--- src/rtl/sync_counter_pkg.sv ---
// Shared types and constants for the synchronous up-counter block.
// Holds the run-control state encoding and the default count width.
// Imported by up_count_core and sync_up_counter_ctrl.
package sync_counter_pkg;

    // Run-control states; encoding kept explicit so waveforms read the same everywhere.
    typedef enum logic [1:0] {
        IDLE = 2'd0,
        RUN  = 2'd1,
        DONE = 2'd2
    } state_t;

    localparam int DEFAULT_WIDTH = 4;

endpackage

--- src/rtl/up_count_core.sv ---
// Modulo count register with clear, saturating load and wrapping increment.
// Latency: q_o updates on the clk edge sampling a command; tc_o is a compare on the register.
// No backpressure: commands are single-cycle strobes, priority clr_i > load_i > inc_i.
//
// Ports:
//   clk, reset        clock, async active-high reset (q_o -> 0)
//   clr_i             clear count to 0
//   load_i/load_val_i load min(load_val_i, MAX_COUNT)
//   inc_i             increment, wrapping MAX_COUNT -> 0
//   q_o, tc_o         current count, terminal-count flag
module up_count_core
    import sync_counter_pkg::*;
#(
    parameter int WIDTH     = DEFAULT_WIDTH,
    parameter int MAX_COUNT = 2**WIDTH - 1
) (
    input  logic             clk,
    input  logic             reset,
    input  logic             clr_i,
    input  logic             load_i,
    input  logic [WIDTH-1:0] load_val_i,
    input  logic             inc_i,
    output logic [WIDTH-1:0] q_o,
    output logic             tc_o
);

    localparam logic [WIDTH-1:0] MAX_V = WIDTH'(MAX_COUNT);

    logic [WIDTH-1:0] q_q;
    logic [WIDTH-1:0] q_d;

    always_comb begin
        q_d = q_q;
        if (clr_i) begin
            q_d = '0;
        end else if (load_i) begin
            // Loads above the terminal value saturate so q never leaves 0..MAX_COUNT.
            q_d = (load_val_i > MAX_V) ? MAX_V : load_val_i;
        end else if (inc_i) begin
            q_d = (q_q == MAX_V) ? '0 : q_q + WIDTH'(1);
        end
    end

    always_ff @(posedge clk or posedge reset) begin
        if (reset) begin
            q_q <= '0;
        end else begin
            q_q <= q_d;
        end
    end

    assign q_o  = q_q;
    assign tc_o = (q_q == MAX_V);

endmodule

--- src/rtl/sync_up_counter_ctrl.sv ---
// Enable-gated modulo up-counter with IDLE/RUN/DONE run control, free-running or one-shot.
// Latency: an enabled increment shows on q one cycle after the sampling edge; tc/carry_out track q.
// No backpressure: carry_out is a same-cycle enable for a cascaded higher-order stage.
//
// Ports:
//   clk, reset         clock, async active-high reset
//   start, stop        run control (stop wins when both high)
//   en                 count enable in RUN
//   clr, load/load_val synchronous clear / saturating parallel load
//   oneshot            1 = halt in DONE at MAX_COUNT, 0 = wrap
//   q, tc, carry_out   count, terminal flag, cascade enable
//   busy, done         state == RUN, state == DONE (registered)
module sync_up_counter_ctrl
    import sync_counter_pkg::*;
#(
    parameter int WIDTH     = DEFAULT_WIDTH,
    parameter int MAX_COUNT = 2**WIDTH - 1
) (
    input  logic             clk,
    input  logic             reset,
    input  logic             start,
    input  logic             stop,
    input  logic             en,
    input  logic             clr,
    input  logic             load,
    input  logic [WIDTH-1:0] load_val,
    input  logic             oneshot,
    output logic [WIDTH-1:0] q,
    output logic             tc,
    output logic             carry_out,
    output logic             busy,
    output logic             done
);

    state_t state_q;
    state_t state_d;
    logic   busy_q;
    logic   done_q;
    logic   core_clr;
    logic   core_load;
    logic   core_inc;

    up_count_core #(
        .WIDTH     (WIDTH),
        .MAX_COUNT (MAX_COUNT)
    ) u_core (
        .clk        (clk),
        .reset      (reset),
        .clr_i      (core_clr),
        .load_i     (core_load),
        .load_val_i (load_val),
        .inc_i      (core_inc),
        .q_o        (q),
        .tc_o       (tc)
    );

    // Next state and core commands; order of the if-chain is the per-edge priority.
    always_comb begin
        state_d   = state_q;
        core_clr  = 1'b0;
        core_load = 1'b0;
        core_inc  = 1'b0;
        if (clr) begin
            core_clr = 1'b1;
            if (state_q == DONE) state_d = IDLE;
        end else if (load) begin
            core_load = 1'b1;
            if (state_q == DONE) state_d = IDLE;
        end else if (stop) begin
            state_d = IDLE;
        end else begin
            case (state_q)
                IDLE: if (start) state_d = RUN;
                RUN: begin
                    if (en) begin
                        // One-shot parks at MAX_COUNT instead of wrapping.
                        if (tc && oneshot) state_d = DONE;
                        else               core_inc = 1'b1;
                    end
                end
                DONE: begin
                    if (start) begin
                        state_d  = RUN;
                        core_clr = 1'b1;   // restart from 0 on the same edge
                    end
                end
                default: state_d = IDLE;
            endcase
        end
    end

    always_ff @(posedge clk or posedge reset) begin
        if (reset) begin
            state_q <= IDLE;
            busy_q  <= 1'b0;
            done_q  <= 1'b0;
        end else begin
            state_q <= state_d;
            busy_q  <= (state_d == RUN);
            done_q  <= (state_d == DONE);
        end
    end

    assign busy      = busy_q;
    assign done      = done_q;
    assign carry_out = tc & en & busy_q & ~oneshot;

endmodule

--- config.mk ---
export PLATFORM = ihp-sg13g2
export DESIGN_NAME = sync_up_counter_ctrl
export DESIGN_NICKNAME = d
export VERILOG_FILES = /design/src/rtl/sync_counter_pkg.sv /design/src/rtl/up_count_core.sv /design/src/rtl/sync_up_counter_ctrl.sv
export SDC_FILE = /design/constraint.sdc
export NUM_CORES = 1
export LEC_CHECK = 0
export BUFFER_PORTS_ARGS = -buffer_cell sg13g2_buf_2
export CORE_AREA = 22 22 85 88
export DETAILED_ROUTE_END_ITERATION = 10
export DIE_AREA = 0 0 107 110
export PLACE_DENSITY = 0.5
export SLEW_MARGIN = 10
export SYNTH_ARGS = -nofsm -noshare
export SYNTH_HDL_FRONTEND = slang
export SYNTH_SLANG_ARGS = --single-unit
--- constraint.sdc ---
create_clock -name clk -period 1.3 [get_ports clk]
set_clock_uncertainty 0.05 [all_clocks]
set_input_delay 0.26 -clock clk [delete_from_list [all_inputs] [get_ports clk]]
set_output_delay 0.26 -clock clk [all_outputs]
set_load 0.005 [all_outputs]
==> results of run 1 <==
[cell type report]
| cell class | count | share of cell area, % |
|---|---|---|
| Multi-Input combinational cell | 45 | 40.7 |
| Timing Repair Buffer | 21 | 17.3 |
| Sequential cell | 8 | 36.3 |
| Inverter | 6 | 3.19 |
| Clock buffer | 3 | 2.52 |
[power by group through the flow]
stage / combinational [mW] / clock, mW / sequential (mW)
6_report: 0.0620 / 0.0979 / 0.361
5_1_grt: 0.0694 / 0.108 / 0.364
4_1_cts: 0.0628 / 0.100 / 0.361
3_5_place_dp: 0.0625 / 0 / 0.366
3_3_place_gp: 0.0626 / 0 / 0.366
2_1_floorplan: 0.0304 / 0 / 0.364
[per-layer routing]
metal,routed length [µm],GRT usage [%],up-vias,part of all wire (%)
Metal5,0,0,-,0
Metal4,41,0,0,2.0
Metal3,980,4.39,10,49
Metal2,995,5.56,199,49
Metal1,-,-,271,-
[cell usage after synthesis (all sizes together)]
library cell and number:
nor4 3, nor2 4, nor2b 3, and2 6, a21o 1, a221oi 3, a21oi 2, nand2 6
nand4 2, and4 1, and3 1, dfrbpq 8, or2 2, inv 6, o21ai 4, nor3 3
a22oi 4
[logic make-up after synthesis]
group | after synthesis | share of synthesized area (%)
flops | 8 | 45.3
simple gates | 31 | 32.9
buf+inv | 6 | 3.98
compound gates | 14 | 17.8
[worst paths after layout]
| check | start | to | slack, ns | cells past startpoint |
|---|---|---|---|---|
| max | u_core.q_o[2] | carry_out | 0.11 | 3 |
| min | load_val[0] | u_core.q_o[0] | 0.23 | 3 |
| max reg2reg | u_core.q_o[2] | u_core.q_o[2] | 0.23 | 5 |
| min reg2reg | u_core.q_o[1] | u_core.q_o[1] | 0.30 | 2 |
| max in group asynchronous | reset | u_core.q_o[2] | 0.74 | 2 |
| min in group asynchronous | reset | busy | 0.44 | 2 |
[registers in the layout, summed over array words and instances, names as in the netlist]
| register | cells |
|---|---|
| busy | 1 |
| done | 1 |
| state_q | 2 |
| u_core.q_o | 4 |
[worst max-delay path, cell delays in order (launching register included)]
cell,delay [ns]
dfrbpq_1,0.22
nand4_1,0.24
nor3_1,0.15
buf_2,0.11
[per-stage QoR]
step / cells / hold slack [ns]
detailed placement: 80 / 0.290
global route: 83 / 0.241
floorplan: 59 / 0.262
finish: 83 / 0.230
global placement: 80 / 0.291
CTS: 83 / 0.224
==> results.md, run 1 <==
- DR iter-0 viols: 56
- Initial Utilization: 21.4%
- Max Freq: 839 MHz
- Synth top area cells: dfrbpq_1 (45%), and2_1 (6.3%), a221oi_1 (5.0%), a22oi_1 (5.0%), nand2_1 (4.2%)
- Register area share after synthesis: 45.3%
- Max VDD drop: 3.45 mV
- Final core utilization: 26.7%
- Total power draw: 0.521 mW
- Worst slack, placed: 0.180 ns
- Sequential share of power: 69.3%
- Multi-input gate area: 439 µm²
- Final instance area: 1080 µm²
- Post-synth cell types: 19
- Leak Pwr: 187 nW
- Number of global-route vias before repair: 469
- Startpoint Class: flop
- Pwr dens: 483 nW/µm²
- Die Span Y: 110 µm
- Minimum clock period: 1.19 ns
- DR vias: 480
- Clk pwr share: 18.8%
- RSZ-0062 raised after global routing: no
- CP arrival: 0.88 ns
- CTS tree: done
- Tapcell Cnt: 0
- Int Pwr: 0.426 mW
- Worst setup margin: 0.108 ns
- Max-Cap Viols: 0
- Synth area leader: dfrbpq_1
- YS warnings: 1
- Die Area: 11800 µm²
- Post-route ant nets: 0
- Max-fanout violation count: 0
- Row cnt: 17
- Initial antenna violation count: 0
- Status: complete, no violations
- Worst EP required: 0.99 ns
- First-pass GRT wire length: 3000 µm
- Hold_buf cts: 0
- Final WL: 2020 µm
- Fin. Hold Viols: 0
- Post-Syn Area: 865 µm²
- HP Class: in2reg
- # DRC: 0
- Setup TNS: 0 ns
- Pins Over Slew Limit: 0
- CTS max path bufs: 2
- CTS clk-pin slew, worst paths: 0.05 ns
- Post-detail-place hpwl: 1760 µm
- Post-CTS Setup Repair Bufs: 0
- Seq. cell area: 392 µm²
- Io pins: 20
- Clock Root Buffer: buf_2
- Fill cell count: 295
- Synth Area per Inst: 14.7 µm²
- Commonest non-fill, non-tap cell in the layout: buf_2
- # diodes: 0
- Clock latency at the later pin of the worst-skew pair: 0.15 ns
- Ratio of cells with drive above 1 in the final layout: 28.9%
- Final setup violation count: 0
- Post-Syn Instances: 59
- GP Congestion: 0.513
- Maximum number of pins on one net before global-route repair: 9
- #FFs+latches synth: 8
- Htree depth: 1
- Drt wl/cell: 24.3 µm
- CP endpoint kind: output port
- Final #Nets: 97
- Comb power frac: 11.9%
- Switch share: 18.3%
- # resized after CTS: 0
- Final period utilization: 91.7%
- Worst-Margin Slew: 0.257 ns
- Worst Setup Path Type: reg2out
- GRT Util Overall: 2.46%
- Yosys top cell area share: 45.3%
- Net Sw Power: 0.0952 mW
- Cts bufs inserted: 3
- First-pass DRT Iterations: 4
- Total clock sinks: 8
- Most frequent cells in the layout: buf_2 (22), dfrbpq_1 (8), and2_1 (6), inv_1 (5), nand2_1 (5)
- Vias per inst: 5.78
- Area delta synth->final: 24.7%
- Critical path fanouts, max: 5
- Die W: 107 µm
- Post-Syn Nets: 71
- Gr ovfl total: 0
- Port Buffers: 19
- Core region area: 4040 µm²
- Worst slew margin: 89.7%
- DP Area: 1050 µm²
No activity file was read; power rests on OpenSTA's default activity.
==> run 2, diff against run 1 <==
--- a/config.mk
+++ b/config.mk
@@ -9,7 +9,7 @@
 export CORE_AREA = 22 22 85 88
 export DETAILED_ROUTE_END_ITERATION = 10
 export DIE_AREA = 0 0 107 110
-export PLACE_DENSITY = 0.5
+export PLACE_DENSITY = 0.52
 export SLEW_MARGIN = 10
 export SYNTH_ARGS = -nofsm -noshare
 export SYNTH_HDL_FRONTEND = slang
==> results.md, run 2 (synthesized netlist as in run 1, its figures left out) <==
- # DRC: 0 (unchanged)
- DR vias: 466 (-2.9%)
- Drt wl/cell: 24.7 µm (+1.5%)
- Maximum number of pins on one net before global-route repair: 9 (unchanged)
- Final core utilization: 26.7% (unchanged)
- Clock latency at the later pin of the worst-skew pair: 0.15 ns (about the same)
- Die Area: 11800 µm² (unchanged)
- # diodes: 0 (unchanged)
- Post-route ant nets: 0 (unchanged)
- CTS clk-pin slew, worst paths: 0.05 ns (about the same)
- Htree depth: 1 (unchanged)
- Critical Path Max Stage Delay: 0.23 ns (about the same)
- Worst slack, placed: 0.173 ns (-0.00684 ns)
- Commonest non-fill, non-tap cell in the layout: buf_2
- Fin. Hold Viols: 0 (unchanged)
- Area delta synth->final: 24.7% (unchanged)
- Hold_buf cts: 0 (unchanged)
- Initial Utilization: 21.4% (unchanged)
- Worst setup margin: 0.128 ns (+0.0201 ns)
- Die W: 107 µm (unchanged)
- CP cell instances: nand4_1 > nor3_1 > buf_2
- Final #Nets: 97 (unchanged)
- Minimum clock period: 1.17 ns (-0.0201 ns)
- Fill cell count: 285 (-3.4%)
- Critical path's slowest cell: dfrbpq_1
- Final instance area: 1080 µm² (unchanged)
- Tapcell Cnt: 0 (unchanged)
- GRT Util Overall: 2.60% (+0.13 points)
- Worst-Margin Slew: 0.238 ns (-0.0194 ns)
- CTS max path bufs: 2 (unchanged)
- Vias per inst: 5.61 (-2.9%)
- First-pass DRT Iterations: 4 (unchanged)
- Max-Cap Viols: 0 (unchanged)
- Startpoint Class: flop
- Port Buffers: 19 (unchanged)
- First-pass GRT wire length: 3200 µm (+7.0%)
- Max FFs per register: 4 (unchanged)
- Total clock sinks: 8 (unchanged)
- GP Congestion: 0.518 (+0.90%)
- Io pins: 20 (unchanged)
- Worst slew margin: 90.5% (+0.78 points)
- R2r setup slk: 0.24 ns (about the same)
- DP Area: 1050 µm² (unchanged)
- Max Freq: 854 MHz (+1.7%)
- Post-CTS Setup Repair Bufs: 0 (unchanged)
- Hold depth: 3 (unchanged)
- CP arrival: 0.86 ns (-0.02 ns)
- DR iter-0 viols: 27 (-52%)
- Cts bufs inserted: 3 (unchanged)
- Critical path fanouts, max: 5 (unchanged)
- Max VDD drop: 3.50 mV (+1.3%)
- # resized after CTS: 0 (unchanged)
- Reg2reg path depth: 5 (unchanged)
- Row cnt: 17 (unchanged)
- CP endpoint kind: output port
- Pwr dens: 482 nW/µm² (-0.24%)
- Setup TNS: 0 ns (unchanged)
- Initial antenna violation count: 0 (unchanged)
- Core region area: 4040 µm² (unchanged)
- Ratio of cells with drive above 1 in the final layout: 28.9% (unchanged)
- Most frequent cells in the layout: buf_2 (22), dfrbpq_1 (8), and2_1 (6), inv_1 (5), nand2_1 (5)
- Worst Setup Path Type: reg2out
- Post-detail-place hpwl: 1750 µm (-0.75%)
- Final setup violation count: 0 (unchanged)
- Clock Root Buffer: buf_2
- Worst EP required: 0.99 ns (about the same)
- Final period utilization: 90.1% (-1.5 points)
- Final WL: 2050 µm (+1.5%)
- RSZ-0062 raised after global routing: no
- Status: complete, no violations
- Die Span Y: 110 µm (unchanged)
- Leak Pwr: 188 nW (+0.85%)
- HP Class: in2reg
- Max-fanout violation count: 0 (unchanged)
- Pins Over Slew Limit: 0 (unchanged)
- Gr ovfl total: 0 (unchanged)
- Number of global-route vias before repair: 493 (+5.1%)
- CTS tree: done
-- run 2: area by class of cell --
| cell class | count | area, µm² | share of cell area (%) |
|---|---|---|---|
| Inverter | 6 | 34.5 | 3.19 |
| Multi-Input combinational cell | 45 | 439 | 40.7 |
| Timing Repair Buffer | 21 | 187 | 17.3 |
| Clock buffer | 3 | 27.2 | 2.52 |
| Sequential cell | 8 | 392 | 36.3 |
-- run 2: per-stage QoR --
| step | hold WS, ns | cells | power [mW] |
|---|---|---|---|
| 5_1_grt | 0.243 | 83 | 0.541 |
| 6_report | 0.239 | 83 | 0.520 |
| 2_1_floorplan | 0.262 | 59 | 0.394 |
| 3_5_place_dp | 0.293 | 80 | 0.429 |
| 4_1_cts | 0.237 | 83 | 0.524 |
| 3_3_place_gp | 0.282 | 80 | 0.428 |
-- run 2: worst max-delay path, delay by kind of cell (launching register included) --
kind / cells / cell delay [ns]
buf+inv: 1 / 0.11
simple gates: 2 / 0.37
flops: 1 / 0.23
-- run 2: final timing paths --
kind | from | endpoint
worst max-delay path | u_core.q_o[2] | carry_out
worst min-delay path | load_val[0] | u_core.q_o[0]
worst max register to register | u_core.q_o[2] | u_core.q_o[2]
worst min register to register | u_core.q_o[1] | u_core.q_o[1]
max in group asynchronous | reset | done
min in group asynchronous | reset | u_core.q_o[3]
-- run 2: power breakdown --
group          internal [mW]  switching (mW)
Sequential             0.350          0.0116
Clock                 0.0456          0.0506
Combinational         0.0301          0.0318
Total                  0.426          0.0939
-- run 2: metal layers --
layer   up-vias  wire (µm)  track usage (%)
Metal5        -          0                0
Metal4        0         18                0
Metal3        4       1020             4.75
Metal2      195       1010             5.72
Metal1      267          -                -
==> run 3, diff against run 2 <==
==> constraint.sdc (replaced) <==
create_clock -name clk -period 1.3 [get_ports clk]
set_clock_uncertainty 0.05 [all_clocks]
set_input_delay 0.195 -clock clk [delete_from_list [all_inputs] [get_ports clk]]
set_output_delay 0.195 -clock clk [all_outputs]
set_load 0.005 [all_outputs]
==> results.md, run 3 (synthesized netlist as in run 1, its figures left out) <==
- Crit path buf inv count: 1 (unchanged)
- Hold Slack: 0.183 ns (-0.0558 ns)
- Worst EP required: 1.05 ns (+0.06 ns)
- CTS tree: done
- Seq. cell area: 392 µm² (unchanged)
- Drt wl/cell: 26.0 µm (+5.3%)
- Max-fanout violation count: 0 (unchanged)
- HP Class: in2reg
- Minimum clock period: 1.18 ns (+0.0111 ns)
- Worst setup margin: 0.117 ns (-0.0111 ns)
- Die W: 107 µm (unchanged)
- Post-CTS Setup Repair Bufs: 0 (unchanged)
- Max Freq: 846 MHz (-0.94%)
- Number of global-route vias before repair: 517 (+4.9%)
- Pwr dens: 488 nW/µm² (+1.2%)
- Cts bufs inserted: 3 (unchanged)
- Critical Path Max Stage Delay: 0.28 ns (+0.05 ns)
- Post-detail-place hpwl: 1810 µm (+3.6%)
- Core region area: 4040 µm² (unchanged)
- Status: complete, no violations
- Max-Cap Viols: 0 (unchanged)
- Initial Utilization: 21.4% (unchanged)
- GP Congestion: 0.522 (+0.85%)
- Worst Setup Path Type: reg2out
- Post-route ant nets: 0 (unchanged)
- Io pins: 20 (unchanged)
- First-pass DRT Iterations: 4 (unchanged)
- # resized after CTS: 0 (unchanged)
- Total clock sinks: 8 (unchanged)
- Htree depth: 1 (unchanged)
- Fin. Hold Viols: 0 (unchanged)
- Final WL: 2130 µm (+4.1%)
- Fill cell count: 294 (+3.2%)
- Critical path fanouts, max: 5 (unchanged)
- Gr ovfl total: 0 (unchanged)
- Startpoint Class: flop
- Setup TNS: 0 ns (unchanged)
- Clock Root Buffer: buf_2
- CTS clk-pin slew, worst paths: 0.05 ns (about the same)
- Worst-Margin Slew: 0.282 ns (+0.0446 ns)
- Vias per inst: 5.93 (+5.6%)
- Placed insts: 79 (-1.3%)
- Pins Over Slew Limit: 0 (unchanged)
- Most frequent cells in the layout: buf_2 (22), dfrbpq_1 (8), and2_1 (6), inv_1 (5), nand2_1 (5)
- Total power draw: 0.523 mW (+0.54%)
- CTS max path bufs: 2 (unchanged)
- CP arrival: 0.94 ns (+0.08 ns)
- Commonest non-fill, non-tap cell in the layout: buf_2
- Leak Pwr: 187 nW (-0.48%)
- Hold_buf cts: 0 (unchanged)
- # diodes: 0 (unchanged)
- First-pass GRT wire length: 3230 µm (+0.87%)
- Tapcell Cnt: 0 (unchanged)
- Area delta synth->final: 23.9%
- CP top delay family: simple AND/OR/NAND/NOR gates
- Row cnt: 17 (unchanged)
- Final period utilization: 91.0% (+0.85 points)
- CP cell instances: nand4_1 > nor3_1 > buf_2
- Die Span Y: 110 µm (unchanged)
- Final instance area: 1070 µm² (-0.67%)
- Final core utilization: 26.5% (-0.18 points)
- GRT Util Overall: 2.67% (+0.072 points)
- # DRC: 0 (unchanged)
- Non-filler cells, final: 82 (-1.2%)
- RSZ-0062 raised after global routing: no
- Final setup violation count: 0 (unchanged)
- Critical path's slowest cell: nand4_1
- DR iter-0 viols: 43 (+59%)
- Maximum number of pins on one net before global-route repair: 9 (unchanged)
- Final #Nets: 96 (-1.0%)
- Worst slack, placed: 0.183 ns (+0.0105 ns)
- Ratio of cells with drive above 1 in the final layout: 29.3% (+0.35 points)
- Worst slew margin: 88.7% (-1.8 points)
- Initial antenna violation count: 0 (unchanged)
- Die Area: 11800 µm² (unchanged)
- DP Area: 1050 µm² (-0.69%)
- Port Buffers: 19 (unchanged)
- Max FFs per register: 4 (unchanged)
- Max VDD drop: 3.57 mV (+2.2%)
- DR vias: 486 (+4.3%)
- Multi-input gate area: 439 µm² (unchanged)
- Clock latency at the later pin of the worst-skew pair: 0.15 ns (about the same)
- CP endpoint kind: output port
-- run 3: cell types whose count changed in the layout (fill, tap and decap cells not counted), sizes merged --
cell | before | now
buf | 24 | 23
-- run 3: worst paths after layout --
| check | startpoint | to | slack (ns) | cells after the start |
|---|---|---|---|---|
| max in group asynchronous | reset | done | 0.78 | 2 |
| hold / removal | load_val[0] | u_core.q_o[0] | 0.18 | 3 |
| setup reg to reg | u_core.q_o[2] | u_core.q_o[2] | 0.17 | 5 |
| hold reg to reg | u_core.q_o[2] | u_core.q_o[2] | 0.30 | 2 |
| setup / recovery | u_core.q_o[2] | carry_out | 0.12 | 3 |
| min in group asynchronous | reset | u_core.q_o[3] | 0.39 | 2 |
-- run 3: layer usage --
metal | vias to the layer above | part of all wire [%] | routed length [µm] | GRT usage, %
Metal4 | 0 | 2.0 | 42 | 0
Metal5 | - | 0 | 0 | 0
Metal1 | 268 | - | - | -
Metal2 | 208 | 49 | 1050 | 6.09
Metal3 | 10 | 49 | 1040 | 4.71
-- run 3: layout make-up --
| cell class | instances | area share (%) |
|---|---|---|
| sequential | 8 | 36.5 |
| clock buffer | 3 | 2.54 |
| inverter | 6 | 3.21 |
| timing repair buffer | 20 | 16.8 |
| multi-input combinational | 45 | 40.9 |
-- run 3: worst reg2reg max path, stage delays in order (launching register included) --
cell	delay, ns
dfrbpq_1	0.22
nand4_1	0.28
inv_2	0.08
nand2_2	0.10
and2_1	0.11
a221oi_1	0.15
-- run 3: where the power goes --
| group | switching (mW) | total (mW) | internal, mW |
|---|---|---|---|
| combinational | 0.0329 | 0.0631 | 0.0302 |
| clock | 0.0523 | 0.0981 | 0.0456 |
| sequential | 0.0117 | 0.362 | 0.350 |
